[config.mk]
export PLATFORM = ihp-sg13g2
export DESIGN_NAME = reg8file_reader_flat
export DESIGN_NICKNAME = d
export VERILOG_FILES = /design/src/rtl/reg8file_reader_if.sv /design/src/rtl/reg8file_reader.sv /design/src/flat_wrapper.sv
export SDC_FILE = /design/constraint.sdc
export NUM_CORES = 1
export LEC_CHECK = 0
export BUFFER_PORTS_ARGS = -buffer_cell sg13g2_buf_2
export CAP_MARGIN = 10
export CORE_AREA = 17 17 80 83
export DETAILED_ROUTE_END_ITERATION = 10
export DIE_AREA = 0 0 97 100
export PLACE_DENSITY = 0.73
export SYNTH_ARGS = -nofsm -noshare
export SYNTH_HDL_FRONTEND = slang
export SYNTH_SLANG_ARGS = --single-unit
[constraint.sdc]
create_clock -name clk -period 1 [get_ports clk]
set_input_delay 0.05 -clock clk [delete_from_list [all_inputs] [get_ports clk]]
set_output_delay 0.05 -clock clk [all_outputs]
set_load 0.05 [all_outputs]
[src/rtl/reg8file_reader_if.sv]
// Handshake/bus bundle between reg8file_reader and its register file / byte consumer.
// REG8FILE_READER_PARITY_EN adds the parity signal to the bundle.
interface reg8file_reader_if #(
   parameter int NREG   = 8,
   parameter int RSEL_W = 3
);
   logic              start;
   logic [RSEL_W-1:0] rsel;
   logic              q;
   logic [NREG-1:0]   data;
   logic              valid;
   logic              ready;
   logic              busy;
`ifdef REG8FILE_READER_PARITY_EN
   logic              parity;

   modport master (input start, q, ready, output rsel, data, valid, busy, parity);
   modport slave  (output start, q, ready, input rsel, data, valid, busy, parity);
`else
   modport master (input start, q, ready, output rsel, data, valid, busy);
   modport slave  (output start, q, ready, input rsel, data, valid, busy);
`endif
endinterface

[src/rtl/reg8file_reader.sv]
// Scans a 1-bit-wide register file entry by entry and presents the assembled byte on valid/ready.
// Optional even-parity output enabled by defining REG8FILE_READER_PARITY_EN.
module reg8file_reader #(
   parameter int NREG   = 8,
   parameter int RSEL_W = 3,
   parameter int SETTLE = 1
) (
   input logic                clk,
   input logic                clr,
   reg8file_reader_if.master  bus
);

   localparam int WC_W = (SETTLE > 0) ? $clog2(SETTLE + 1) : 1;
   localparam logic [RSEL_W-1:0] LAST_IDX = RSEL_W'(NREG - 1);
   localparam logic [WC_W-1:0]   SETTLE_W = WC_W'(SETTLE);

   typedef enum logic [1:0] {
      IDLE  = 2'd0,
      SCAN  = 2'd1,
      VALID = 2'd2
   } state_t;

   state_t            state_r, state_n;
   logic [RSEL_W-1:0] idx_r, idx_n;
   logic [WC_W-1:0]   wcnt_r, wcnt_n;
   logic [NREG-1:0]   asm_r, asm_n;
   logic [NREG-1:0]   data_r, data_n;
`ifdef REG8FILE_READER_PARITY_EN
   logic              parity_r, parity_n;
`endif

   always_ff @(posedge clk) begin
      if (clr) begin
         state_r  <= IDLE;
         idx_r    <= '0;
         wcnt_r   <= '0;
         asm_r    <= '0;
         data_r   <= '0;
`ifdef REG8FILE_READER_PARITY_EN
         parity_r <= 1'b0;
`endif
      end else begin
         state_r  <= state_n;
         idx_r    <= idx_n;
         wcnt_r   <= wcnt_n;
         asm_r    <= asm_n;
         data_r   <= data_n;
`ifdef REG8FILE_READER_PARITY_EN
         parity_r <= parity_n;
`endif
      end
   end

   // idx is parked at 0 outside SCAN, so it doubles as the registered rsel.
   always_comb begin
      state_n  = state_r;
      idx_n    = idx_r;
      wcnt_n   = wcnt_r;
      asm_n    = asm_r;
      data_n   = data_r;
`ifdef REG8FILE_READER_PARITY_EN
      parity_n = parity_r;
`endif
      case (state_r)
         IDLE: begin
            if (bus.start) begin
               state_n = SCAN;
               idx_n   = '0;
               wcnt_n  = '0;
               asm_n   = '0;
            end
         end
         SCAN: begin
            if (wcnt_r < SETTLE_W) begin
               wcnt_n = wcnt_r + WC_W'(1);
            end else begin
               asm_n[idx_r] = bus.q;
               wcnt_n       = '0;
               if (idx_r != LAST_IDX) begin
                  idx_n = idx_r + RSEL_W'(1);
               end else begin
                  data_n  = asm_n;
`ifdef REG8FILE_READER_PARITY_EN
                  parity_n = ^asm_n;
`endif
                  idx_n   = '0;
                  state_n = VALID;
               end
            end
         end
         VALID: begin
            if (bus.ready) begin
               if (bus.start) begin
                  state_n = SCAN;
                  idx_n   = '0;
                  wcnt_n  = '0;
                  asm_n   = '0;
               end else begin
                  state_n = IDLE;
               end
            end
         end
         default: state_n = IDLE;
      endcase
   end

   assign bus.rsel  = idx_r;
   assign bus.data  = data_r;
   assign bus.valid = (state_r == VALID);
   assign bus.busy  = (state_r == SCAN);
`ifdef REG8FILE_READER_PARITY_EN
   assign bus.parity = parity_r;
`endif

endmodule

[src/flat_wrapper.sv]
// flat-port wrapper written by rule: the top's interface ports become plain ports
module reg8file_reader_flat 
#(
   parameter int NREG   = 8,
   parameter int RSEL_W = 3,
   parameter int SETTLE = 1
)
  (clk, clr, bus_start, bus_q, bus_ready, bus_rsel, bus_data, bus_valid, bus_busy);
  reg8file_reader_if #(.NREG(NREG), .RSEL_W(RSEL_W)) bus_i ();
  input logic clk;
  input logic clr;
  input wire logic [$bits(bus_i.start)-1:0] bus_start;
  input wire logic [$bits(bus_i.q)-1:0] bus_q;
  input wire logic [$bits(bus_i.ready)-1:0] bus_ready;
  output wire logic [$bits(bus_i.rsel)-1:0] bus_rsel;
  output wire logic [$bits(bus_i.data)-1:0] bus_data;
  output wire logic [$bits(bus_i.valid)-1:0] bus_valid;
  output wire logic [$bits(bus_i.busy)-1:0] bus_busy;
  assign bus_i.start = bus_start;
  assign bus_i.q = bus_q;
  assign bus_i.ready = bus_ready;
  assign bus_rsel = bus_i.rsel;
  assign bus_data = bus_i.data;
  assign bus_valid = bus_i.valid;
  assign bus_busy = bus_i.busy;
  reg8file_reader #(.NREG(NREG), .RSEL_W(RSEL_W), .SETTLE(SETTLE)) u_core (.clk(clk), .clr(clr), .bus(bus_i));
endmodule
== After elaboration in Yosys (flattened, before gate mapping) ==
Cells that the tools add are included.
Storage, ports and cells
  flip-flop bits (word level): 22
  input port bits: 5
  output and inout port bits: 13
  word-level logic and storage cells: 48
Operators by class
  add/subtract/negate cells: 2
  magnitude comparators: 3
  equal/unequal tests: 7
  multiplexer cells: 22
  bitwise logic cells: 2
  reduce and logical (&&, ||, !) cells: 7
Operators with widths (number)
  $mux 8: 3
  $pmux 8 s3: 1
  $mux 3: 4
  $pmux 3 s3: 1
  $bwmux 8: 1
  $mux 2: 4
  $ne 2x2->1 const B: 4
  $pmux 2 s3: 1
  $reduce_and 3->1: 2
  $mux 1: 5
  $lt 3x4->1 const B: 1
  $reduce_and 4->1: 1
  $add 3x1->3 const B: 1
  $demux 1 s3: 1
  $ge 3x1->1 const B: 1
  $ne 3x3->1 const B: 1
  $pmux 1 s3: 1
  $reduce_bool 3->1: 1
  $eq 2x1->1 const B: 1
  $eq 2x2->1 const B: 1
  $logic_not 2->1: 1
  $not 1->1: 2
  $reduce_and 2->1: 1
  $add 1x1->1 const B: 1
  other kinds (2): 2

== Depth between registers and ports, before layout ==
Gate-level depths: netlist of run 1.
  depth after elaboration: 7
  mapped depth: 6
  gate-level depth less buffers: 5

== Worst setup path before layout of run 1 ==
OpenSTA, ideal clock, no wires.
  path type: flip-flop to flip-flop
  start: register u_core.idx_r[0] (netlist: u_core.bus.rsel[0])
  end: register u_core.data_r[1] (netlist: u_core.bus.data[1])
  data arrival time: 930 ps
  data required time: 874 ps
  slack: -56 ps
  cell stages (with the launch flop): 6
  path through: dfrbpq_1 > nand4_1 > or2_1 > buf_2 > nand2_1 > a21oi_1
On the way
  word-level cells in the longest chain between the ends: 5
RTL lines
  start, declared: RTL line reg8file_reader.sv:24  | logic [RSEL_W-1:0] idx_r, idx_n;
  start signal, assigned: RTL line reg8file_reader.sv:44  | idx_r <= idx_n;
  $lt 3x4->1 (not written as such) / $ge 3x1->1 (equally long branches): RTL line reg8file_reader.sv:77  | asm_n[idx_r] = bus.q;
  $logic_and 1x1->1 (not written as such): RTL line reg8file_reader.sv:77
  $mux 1 (not written as such): RTL line reg8file_reader.sv:77
  $demux 1 s3: RTL line reg8file_reader.sv:77
  $bwmux 8: RTL line reg8file_reader.sv:77
  end signal, assigned: RTL line reg8file_reader.sv:47  | data_r <= data_n;
  end, declared: RTL line reg8file_reader.sv:27  | logic [NREG-1:0] data_r, data_n;
Parallel ways exist; a longest one is shown, timed or not.
A chain may end at the register's enable or synchronous reset.

== Worst setup path after layout of run 1 ==
  start: register u_core.state_r[1]
  end: register u_core.asm_r[5]
On the way
  word-level cells in the longest chain between the ends: 3
RTL lines
  start, declared: RTL line reg8file_reader.sv:23  | state_t state_r, state_n;
  start signal, assigned: RTL line reg8file_reader.sv:43  | state_r <= state_n;
  $eq 2x1->1, or another cell as far along: RTL line reg8file_reader.sv:64  | case (state_r)
  $ne 2x2->1 (no source line) / $reduce_bool 3->1 (equally long branches)
  $reduce_and 3->1 (no source line)
  end signal, assigned: RTL line reg8file_reader.sv:46  | asm_r <= asm_n;
  end, declared: RTL line reg8file_reader.sv:26  | logic [NREG-1:0] asm_r, asm_n;
Parallel ways exist; a longest one is shown, timed or not.

==> results of run 1 <==
-- worst register-to-register path: cells and delay by family (launching register included) --
family,cells,stage delay [ns]
DFF,1,0.22
AOI/OAI and AO/OA,3,0.31
and+or+nand+nor,1,0.11
buffers and inverters,2,0.19
-- registers in the layout, indices dropped and copies added, names as in the netlist --
signal / count
u_core.state_r: 2
u_core.asm_r: 7
u_core.bus.data: 8
u_core.wcnt_r: 1
u_core.bus.rsel: 3
-- stage by stage --
stage	util (%)	setup slack (ns)	cell area (um^2)	total power (W)
3_5_place_dp	60.58	-0.03160	2286	0.001241
6_report	64.95	0.04312	2451	0.001521
3_3_place_gp	60.58	0.01728	2286	0.001238
2_1_floorplan	-	0.002905	2107	0.001220
4_1_cts	63.13	0.006786	2382	0.001523
5_1_grt	64.95	-0.03467	2451	0.001578
-- placed cells by master, fill, tap and decap left out, drive strengths merged, types with 2 or more instances in the layout --
cell and instances:
buf 44, nand2 26, tiehi 21, dfrbpq 21, a21oi 13, inv 8
nand4 7, nor2 7, nand3 6, o21ai 6, nor2b 4, nand2b 4
a22oi 3, nor3 2, a21o 2, or2 2
-- what timing repair did --
item / in CTS / in global routing
pin swaps: 2 / 3
setup buffers: 2 / 6
resized for setup: 2 / 7
setup endpoints to repair: 8 / 16
-- area by class of cell --
cell class / count / area (um^2)
timing repair buffer: 39 / 344.7
clock buffer: 5 / 45.36
inverter: 5 / 32.66
tie: 21 / 152.4
clock inverter: 3 / 16.33
fill: 194 / 1323
sequential: 21 / 1038
multi-input combinational: 88 / 821.9
-- metal layers --
metal | wire [um] | GRT usage (%) | share of wire, % | up-vias
Metal4 | 102 | 0.1598 | 2.9 | 2
Metal2 | 1931 | 14.54 | 55 | 429
Metal1 | - | - | - | 527
Metal5 | 2 | 0 | 0.057 | -
Metal3 | 1469 | 7.976 | 42 | 23
-- cell usage after synthesis --
master and instances:
nand2b_2 1, buf_1 1, o21ai_1 6, nand2_1 26
buf_2 1, inv_4 1, buf_4 3, or2_1 1
or2_2 1, and2_1 1, tiehi 1, nand2b_1 3
inv_1 4, nand4_1 7, dfrbpq_1 21, a22oi_1 3
xnor2_1 1, a21o_1 2, nor3_1 2, nor2_2 2
nand3b_1 1, nor2b_1 4, a21oi_1 13, buf_8 1
nor4_1 1, nand3_1 6, a221oi_1 1, mux2_2 1
nor2_1 5
-- report_power, final --
group	internal [W]	total, W	switching [W]
clock	0.000109	0.000291	0.000182
sequential	0.00114	0.00114	0.00000683
combinational	0.0000295	0.0000854	0.0000559
total	0.00128	0.00152	0.000245
-- path summary, 6_finish.rpt --
kind                                    startpoint                  to
worst min register to register  u_core.bus.data[6]  u_core.bus.data[6]
worst max-delay path             u_core.state_r[1]     u_core.asm_r[5]
worst max register to register   u_core.state_r[1]     u_core.asm_r[5]
worst min-delay path                           clr       u_core.wcnt_r
-- cells by family (layout without fill, tap and decap cells) --
group | Yosys count | in the layout
simple gates | 61 | 61
compound gates | 25 | 25
flops | 21 | 21
xor+xnor | 1 | 1
buf+inv | 11 | 52
other cells | 1 | 21
mux | 1 | 1
==> flow_summary.yaml, run 1 <==
sta:
  max_freq_ghz: 1.045
  grt_setup_unrepaired: "true"
  fin_skew_ns: 0.008742
  drv_fanout: 0
  timing.hold.ws_ns: 0.02309
  min_period_ns: 0.9569
  relSlewSlack_pct: 92.00
  hold_violations: 0
  finalSetupTns_ns: 0
  finalMaxSlewViolations: 0
  setup_viol_count_final: 0
  tightest_slew_ns: 0.2006
  period_share_pct: 95.69
placed_design:
  dp_hpwl_um: 2669
  io_buffer_count: 17
  dp_cells: 166
  gp_congestion: 0.4704
synthesis:
  seq_area_frac_synth_pct: 52.55
  synth-compound-area-share_pct: 12.51
  synth_area_um2: 1958
  muxShareOfSynthArea_pct: 1.020
  synthTopCellsByArea: "dfrbpq_1 53%, nand2_1 9.6%, a21oi_1 6.0%"
  synth_top_area_cell: "dfrbpq_1"
  synth_top_area_share_pct: 52.55
  ys_seq_elements: 21
  synth_comb_area_leader: "simple AND/OR/NAND/NOR gates"
  netlist_instances: 121
  yosys_warnings: 1
  avgSynthCellArea_um2: 16.18
  synth-xor-area-share_pct: 0.7415
  yosys.area_share.simple_pct: 26.88
  ys_types: 29
clocking:
  clk_pin_slew_ns: 0.07
  ctsRootBufferMaster: "buf_2"
  tritoncts: "done"
  clk_latency_ns: 0.19
  cts-htree-levels: 2
  clock_path_buffers: 2
  hold_buffers: 0
  clock-sinks: 21
  numCtsBuffers: 5
global_routing:
  grt_max_degree: 9
  grt_pass1_wl_um: 5594
  grt_pass1_vias: 937
  grt.total_usage_pct: 5.416
  grt-ovfl-total: 0
  antenna_found_initial: 0
finish:
  stdcell_count: 182
  area_growth_pct: 25.21
  layout.nets: 186
  layout-drive-gt1-share_pct: 23.08
  antennaDiodeCount: 0
drt:
  vias_per_cell: 5.390
  drc: 0
  ant_nets: 0
  wl_um: 3505
  drtPass1Iterations: 4
  drt-initial-drc-count: 71
  wl_per_cell_um: 19.26
  dr_total_vias: 981
power_and_ir_drop:
  leakage_nw: 92.66
  vdd_drop_max_mv: 3.449
  powerDensity_nw_per_um2: 620.5
critical_path:
  path_delay_family: "compound AO/OA/AOI/OAI gates"
  setup.worst_path.start_class: "flop"
  cp.depth: 6
  worst_path_largest_cell_delay_ns: 0.22
  regToRegSetupSlack_ns: 0.04
  arrival_ns: 1.03
  crit_buf_inv: 2
  cp_cell_sequence: "nand2b_2, inv_4, a221oi_1, buf_2, a21oi_1, o21ai_1"
  reg2reg_depth: 6
  cp.required_ns: 1.07
  worstSetupPathType: "reg2reg"
  worstSetupEndpointType: "flop"
  cp_max_fo: 6
  crit_path_top_delay_cell: "dfrbpq_2"
floorplanning:
  dieArea_um2: 9700
  pin_count: 18
  die-height_um: 100
  rows: 16
  start_util_pct: 51.88
  n_tap_cell: 0
  dieWidth_um: 97
  core_area_um2: 3774
worst_hold_path:
  hold_path.class: "in2reg"
  hold_depth: 2
run_status:
  status: "finished, final reports clean"
job:
  drv_cap: 0
No activity file was read; power rests on OpenSTA's default activity.
==> inputs of run 2 (changes only) <==
Settings changed: CTS_BUF_LIST set to sg13g2_buf_16.
==> run 2 against run 1 <==
  * Highest routed layer is now Metal4
  * First-iteration DRC count fell by 41%
  * Sequential power barely moved
  * Clock skew fell by 0.0064 ns
  * Utilization rose by 4.5 points
  * Critical endpoint is now u_core.asm_r[1]
  * Hold slack improved by 0.068 ns
  * Non-clock buffer count did not move
  * Final area rose by 7.0%
  * Maximum frequency rose by 3.7%
  * Flip-flop and latch count did not move
  * Global-route usage barely moved
  * Total power rose by 48%
==> flow_summary.yaml, run 2 (same netlist as run 1, synthesis figures left out) <==
global_routing:
  grt_pass1_wl_um: 5580
  grt_pass1_vias: 941
  grt-ovfl-total: 0
  antenna_found_initial: 0
  grt.total_usage_pct: 5.393
  grt_max_degree: 9
power_and_ir_drop:
  clockPowerShare_pct: 44.7
  vdd_drop_max_mv: 9.833
  powerDensity_nw_per_um2: 857.1
  switching_share_pct: 14.68
  p_seq_share_pct: 51.5
  leakage_nw: 88.55
  p_switching_w: 0.0003298
  p_int_w: 0.001917
  comb_power_share_pct: 3.8
floorplanning:
  dieArea_um2: 9700
  n_tap_cell: 0
  start_util_pct: 51.88
  dieWidth_um: 97
  die-height_um: 100
  rows: 16
  pin_count: 18
  core_area_um2: 3774
finish:
  area_growth_pct: 33.92
  design_area_um2: 2622
  final_util_pct: 69.47
  largest_reg_flops: 8
  final_cell_mix: "26 x nand2_1, 21 x buf_2, 21 x tiehi"
  final_common_cell: "nand2_1"
  antennaDiodeCount: 0
  layout-drive-gt1-share_pct: 21.98
  fill_cells: 177
  layout.nets: 186
clocking:
  numCtsBuffers: 5
  hold_buffers: 0
  clock-sinks: 21
  clock_path_buffers: 2
  ctsRootBufferMaster: "buf_16"
  cts-htree-levels: 2
  tritoncts: "done"
  clk_latency_ns: 0.13
  clk_pin_slew_ns: 0.02
drt:
  drtPass1Iterations: 4
  wl_um: 3447
  wl_per_cell_um: 18.94
  vias_per_cell: 5.264
  metal4_wirelength_um: 45
  ant_nets: 0
  dr_total_vias: 958
  wl_metal2_um: 1954
  metal3WireLength_um: 1447
  drc: 0
  drt-initial-drc-count: 42
sta:
  finalSetupTns_ns: 0
  min_period_ns: 0.9224
  finalMaxSlewViolations: 0
  relSlewSlack_pct: 92.06
  setup_viol_count_final: 0
  fin_skew_ns: 0.002327
  hold_violations: 0
  timing.hold.ws_ns: 0.09143
  max_freq_ghz: 1.084
  drv_fanout: 0
  period_share_pct: 92.24
  tightest_slew_ns: 0.1992
  grt_setup_unrepaired: "true"
critical_path:
  cp.required_ns: 1.00
  worstSetupEndpointType: "flop"
  reg2reg_depth: 6
  arrival_ns: 0.93
  cp_max_fo: 6
  r2r-start: "u_core.state_r[1]"
  worstSetupPathType: "reg2reg"
  reg2reg_to: "u_core.asm_r[1]"
  regToRegSetupSlack_ns: 0.08
  setup.worst_path.start_class: "flop"
placed_design:
  gp_congestion: 0.4704
  io_buffer_count: 17
  place_area_um2: 2286
  dp_hpwl_um: 2669
worst_hold_path:
  holdPathEnd: "u_core.wcnt_r"
  min_from: "clr"
  hold_path.class: "in2reg"
  hold_depth: 2
run_status:
  status: "finished, final reports clean"
job:
  drv_cap: 0
==> run 2: power by group through the flow <==
| stage | clock, W | sequential (W) | combinational, W |
|---|---|---|---|
| after floorplan | 0 | 0.00117 | 0.0000551 |
| after CTS | 0.00101 | 0.00116 | 0.0000793 |
| after global routing | 0.00105 | 0.00116 | 0.0000949 |
| after detailed placement | 0 | 0.00116 | 0.0000770 |
| after global placement | 0 | 0.00116 | 0.0000747 |
| final | 0.00100 | 0.00116 | 0.0000856 |
==> run 2: cell type report <==
| cell class | instances | area (um^2) | area share, % |
|---|---|---|---|
| sequential | 21 | 1038 | 39.58 |
| clock inverter | 3 | 16.33 | 0.6228 |
| clock buffer | 5 | 226.8 | 8.651 |
| timing repair buffer | 39 | 344.7 | 13.15 |
| tie | 21 | 152.4 | 5.813 |
| multi-input combinational | 88 | 811.0 | 30.93 |
| inverter | 5 | 32.66 | 1.246 |
==> run 2: worst max-delay path, stage by stage, from the launching register on <==
cell and delay (ns):
dfrbpq_2 0.19, nand2b_2 0.10, inv_4 0.03, a221oi_1 0.18, buf_2 0.16, a21oi_2 0.04, o21ai_1 0.09
==> run 2: worst max path at each step <==
stage,startpoint,end,cells after the start
2_1_floorplan,u_core.bus.rsel[2],u_core.bus.data[1],5
6_report,u_core.state_r[1],u_core.asm_r[1],6
3_5_place_dp,u_core.state_r[1],u_core.asm_r[1],6
3_3_place_gp,u_core.state_r[1],u_core.asm_r[5],6
4_1_cts,u_core.state_r[1],u_core.bus.data[2],6
5_1_grt,u_core.state_r[1],u_core.asm_r[1],6
==> run 2: per-stage QoR <==
stage | power (W) | std cells | setup slack, ns
after floorplan | 0.001220 | 141 | 0.002905
after global placement | 0.001238 | 166 | 0.01728
after detailed placement | 0.001241 | 166 | -0.03160
after CTS | 0.002250 | 175 | 0.01053
after global routing | 0.002303 | 182 | -0.008796
final | 0.002247 | 182 | 0.07761
==> run 2: repair_timing <==
| action | 4_1_cts | 5_1_grt |
|---|---|---|
| endpoints found under the setup margin | 6 | 16 |
| setup buffers | 1 | 7 |
| gates resized for setup | 1 | 6 |
| pin swaps | 1 | 6 |
| hold endpoints to repair | 0 | 0 |
==> run 2: per-layer routing <==
layer | part of all wire, % | global-route usage, %
Metal3 | 42 | 7.748
Metal2 | 57 | 14.76
Metal5 | 0 | 0
Metal4 | 1.3 | 0.1598
==> inputs of run 3 (changes only) <==
Settings changed: CELL_PAD_IN_SITES_DETAIL_PLACEMENT set to 0, CELL_PAD_IN_SITES_GLOBAL_PLACEMENT set to 2, CORE_AREA 17 17 80 83 to not set, CORE_MARGIN set to 17, CORE_UTILIZATION set to 36, DIE_AREA 0 0 97 100 to not set, PLACE_DENSITY 0.73 to not set, PLACE_DENSITY_LB_ADDON set to 0.1.
==> run 3 against run 2 <==
  * Via count is 2.9% lower
  * Wire length is 0.38% lower
  * Die area is 20% higher
  * Cell count is 0.55% lower
  * Critical path depth stayed put
  * Final area is 0.90% higher
  * Global-route usage is 0.86 points lower
  * Combinational power is 0.5% higher
  * Critical path type unchanged
==> flow_summary.yaml, run 3 (same netlist as run 1, synthesis figures left out) <==
finish:
  final_util_pct: 50.15
  area_growth_pct: 35.13
  layout.nets: 185
  final_cell_mix: "24 x nand2_1, 21 x tiehi, 19 x buf_2"
  antennaDiodeCount: 0
  final_common_cell: "nand2_1"
  layout-drive-gt1-share_pct: 22.65
  largest_reg_flops: 8
clocking:
  clk_pin_slew_ns: 0.02
  clock_path_buffers: 2
  cts-htree-levels: 2
  tritoncts: "done"
  numCtsBuffers: 5
  clock-sinks: 21
  clk_latency_ns: 0.13
  hold_buffers: 0
  ctsRootBufferMaster: "buf_16"
floorplanning:
  pin_count: 18
  start_util_pct: 37.12
  die-height_um: 107.7
  rows: 19
  n_tap_cell: 0
  dieArea_um2: 11610
  core_area_um2: 5274
  dieWidth_um: 107.7
power_and_ir_drop:
  p_switching_w: 0.0003335
  leakage_nw: 175.9
  p_seq_share_pct: 51.4
  switching_share_pct: 14.81
  comb_power_share_pct: 3.8
  clockPowerShare_pct: 44.8
  powerDensity_nw_per_um2: 851.4
  p_int_w: 0.001919
  p_total_w: 0.002252
  vdd_drop_max_mv: 15.88
worst_hold_path:
  holdPathEnd: "u_core.bus.rsel[2]"
  hold_path.class: "in2reg"
  min_from: "clr"
  hold_depth: 2
placed_design:
  dp_hpwl_um: 2612
  gp_congestion: 0.4714
  io_buffer_count: 17
critical_path:
  worstSetupEndpointType: "flop"
  reg2reg_to: "u_core.asm_r[5]"
  cp_max_fo: 7
  regToRegSetupSlack_ns: 0.07
  r2r-start: "u_core.state_r[1]"
  setup.worst_path.start_class: "flop"
  reg2reg_depth: 6
  arrival_ns: 0.94
  crit_path_start: "u_core.state_r[1]"
  cp.required_ns: 1.01
  worstSetupPathType: "reg2reg"
sta:
  drv_fanout: 0
  period_share_pct: 93.25
  finalSetupTns_ns: 0
  grt_setup_unrepaired: "true"
  tightest_slew_ns: 0.1925
  fin_skew_ns: 0.0008926
  hold_violations: 0
  min_period_ns: 0.9325
  relSlewSlack_pct: 92.32
  setup_viol_count_final: 0
  finalMaxSlewViolations: 0
  max_freq_ghz: 1.072
drt:
  wl_per_cell_um: 18.97
  ant_nets: 0
  dr_total_vias: 930
  metal4_wirelength_um: 70
  drt-initial-drc-count: 39
  drc: 0
  wl_um: 3434
  drtPass1Iterations: 4
  wl_metal2_um: 1777
  vias_per_cell: 5.138
  metal3WireLength_um: 1587
run_status:
  status: "finished, final reports clean"
global_routing:
  grt.total_usage_pct: 4.530
  antenna_found_initial: 0
  grt_max_degree: 9
  grt-ovfl-total: 0
  grt_pass1_vias: 972
  grt_pass1_wl_um: 5493
job:
  drv_cap: 0
==> run 3: final cells by class <==
type | count | area [um^2]
fillers | 331 | 2629
flip-flops and latches | 21 | 1038
multi-input cells | 88 | 812.9
repair buffers | 38 | 366.5
clock buffers | 5 | 226.8
tie cells | 21 | 152.4
inverters | 5 | 32.66
clock inverters | 3 | 16.33
==> run 3: power groups by stage <==
stage | clock, W | combinational [W] | sequential, W
after global routing | 0.00106 | 0.0000966 | 0.00116
after CTS | 0.00102 | 0.0000798 | 0.00116
after floorplan | 0 | 0.0000551 | 0.00117
after global placement | 0 | 0.0000789 | 0.00116
after detailed placement | 0 | 0.0000788 | 0.00116
final | 0.00101 | 0.0000860 | 0.00116
==> run 3: repair_timing <==
| item | CTS | global route |
|---|---|---|
| setup buffers | 0 | 6 |
| pin swaps | 1 | 6 |
| hold endpoints to repair | 0 | 0 |
| setup endpoints to repair | 4 | 15 |
| gates resized for setup | 2 | 8 |
==> run 3: through the flow <==
stage	std cells	instance area, um^2	hold WS [ns]	setup WS (ns)
2_1_floorplan	141	2107	0.1531	0.002905
3_3_place_gp	167	2304	0.2471	0.01795
3_5_place_dp	167	2304	0.2466	-0.01153
4_1_cts	175	2551	0.1025	0.00005174
5_1_grt	181	2645	0.1147	-0.02127
6_report	181	2645	0.1046	0.06751
==> run 3: critical path, stage by stage (launching register included) <==
cell,delay (ns)
dfrbpq_2,0.20
nand2b_2,0.11
inv_4,0.03
a221oi_1,0.17
buf_2,0.17
a21oi_1,0.05
o21ai_1,0.08
==> run 3: worst max path at each step <==
| stage | to | slack (ns) | depth (start not counted) |
|---|---|---|---|
| after CTS | u_core.bus.data[0] | 0.00005 | 5 |
| after global routing | u_core.asm_r[5] | -0.02 | 6 |
| after detailed placement | u_core.asm_r[5] | -0.01 | 6 |
| after global placement | u_core.asm_r[1] | 0.02 | 6 |
| after floorplan | u_core.bus.data[1] | 0.003 | 5 |
| final | u_core.asm_r[5] | 0.07 | 6 |
==> run 3: metal layers <==
metal	share of wire, %	global-route usage (%)	up-vias
Metal1	-	-	529
Metal2	52	11.08	389
Metal5	0	0	-
Metal3	46	7.468	12
Metal4	2.0	0	0
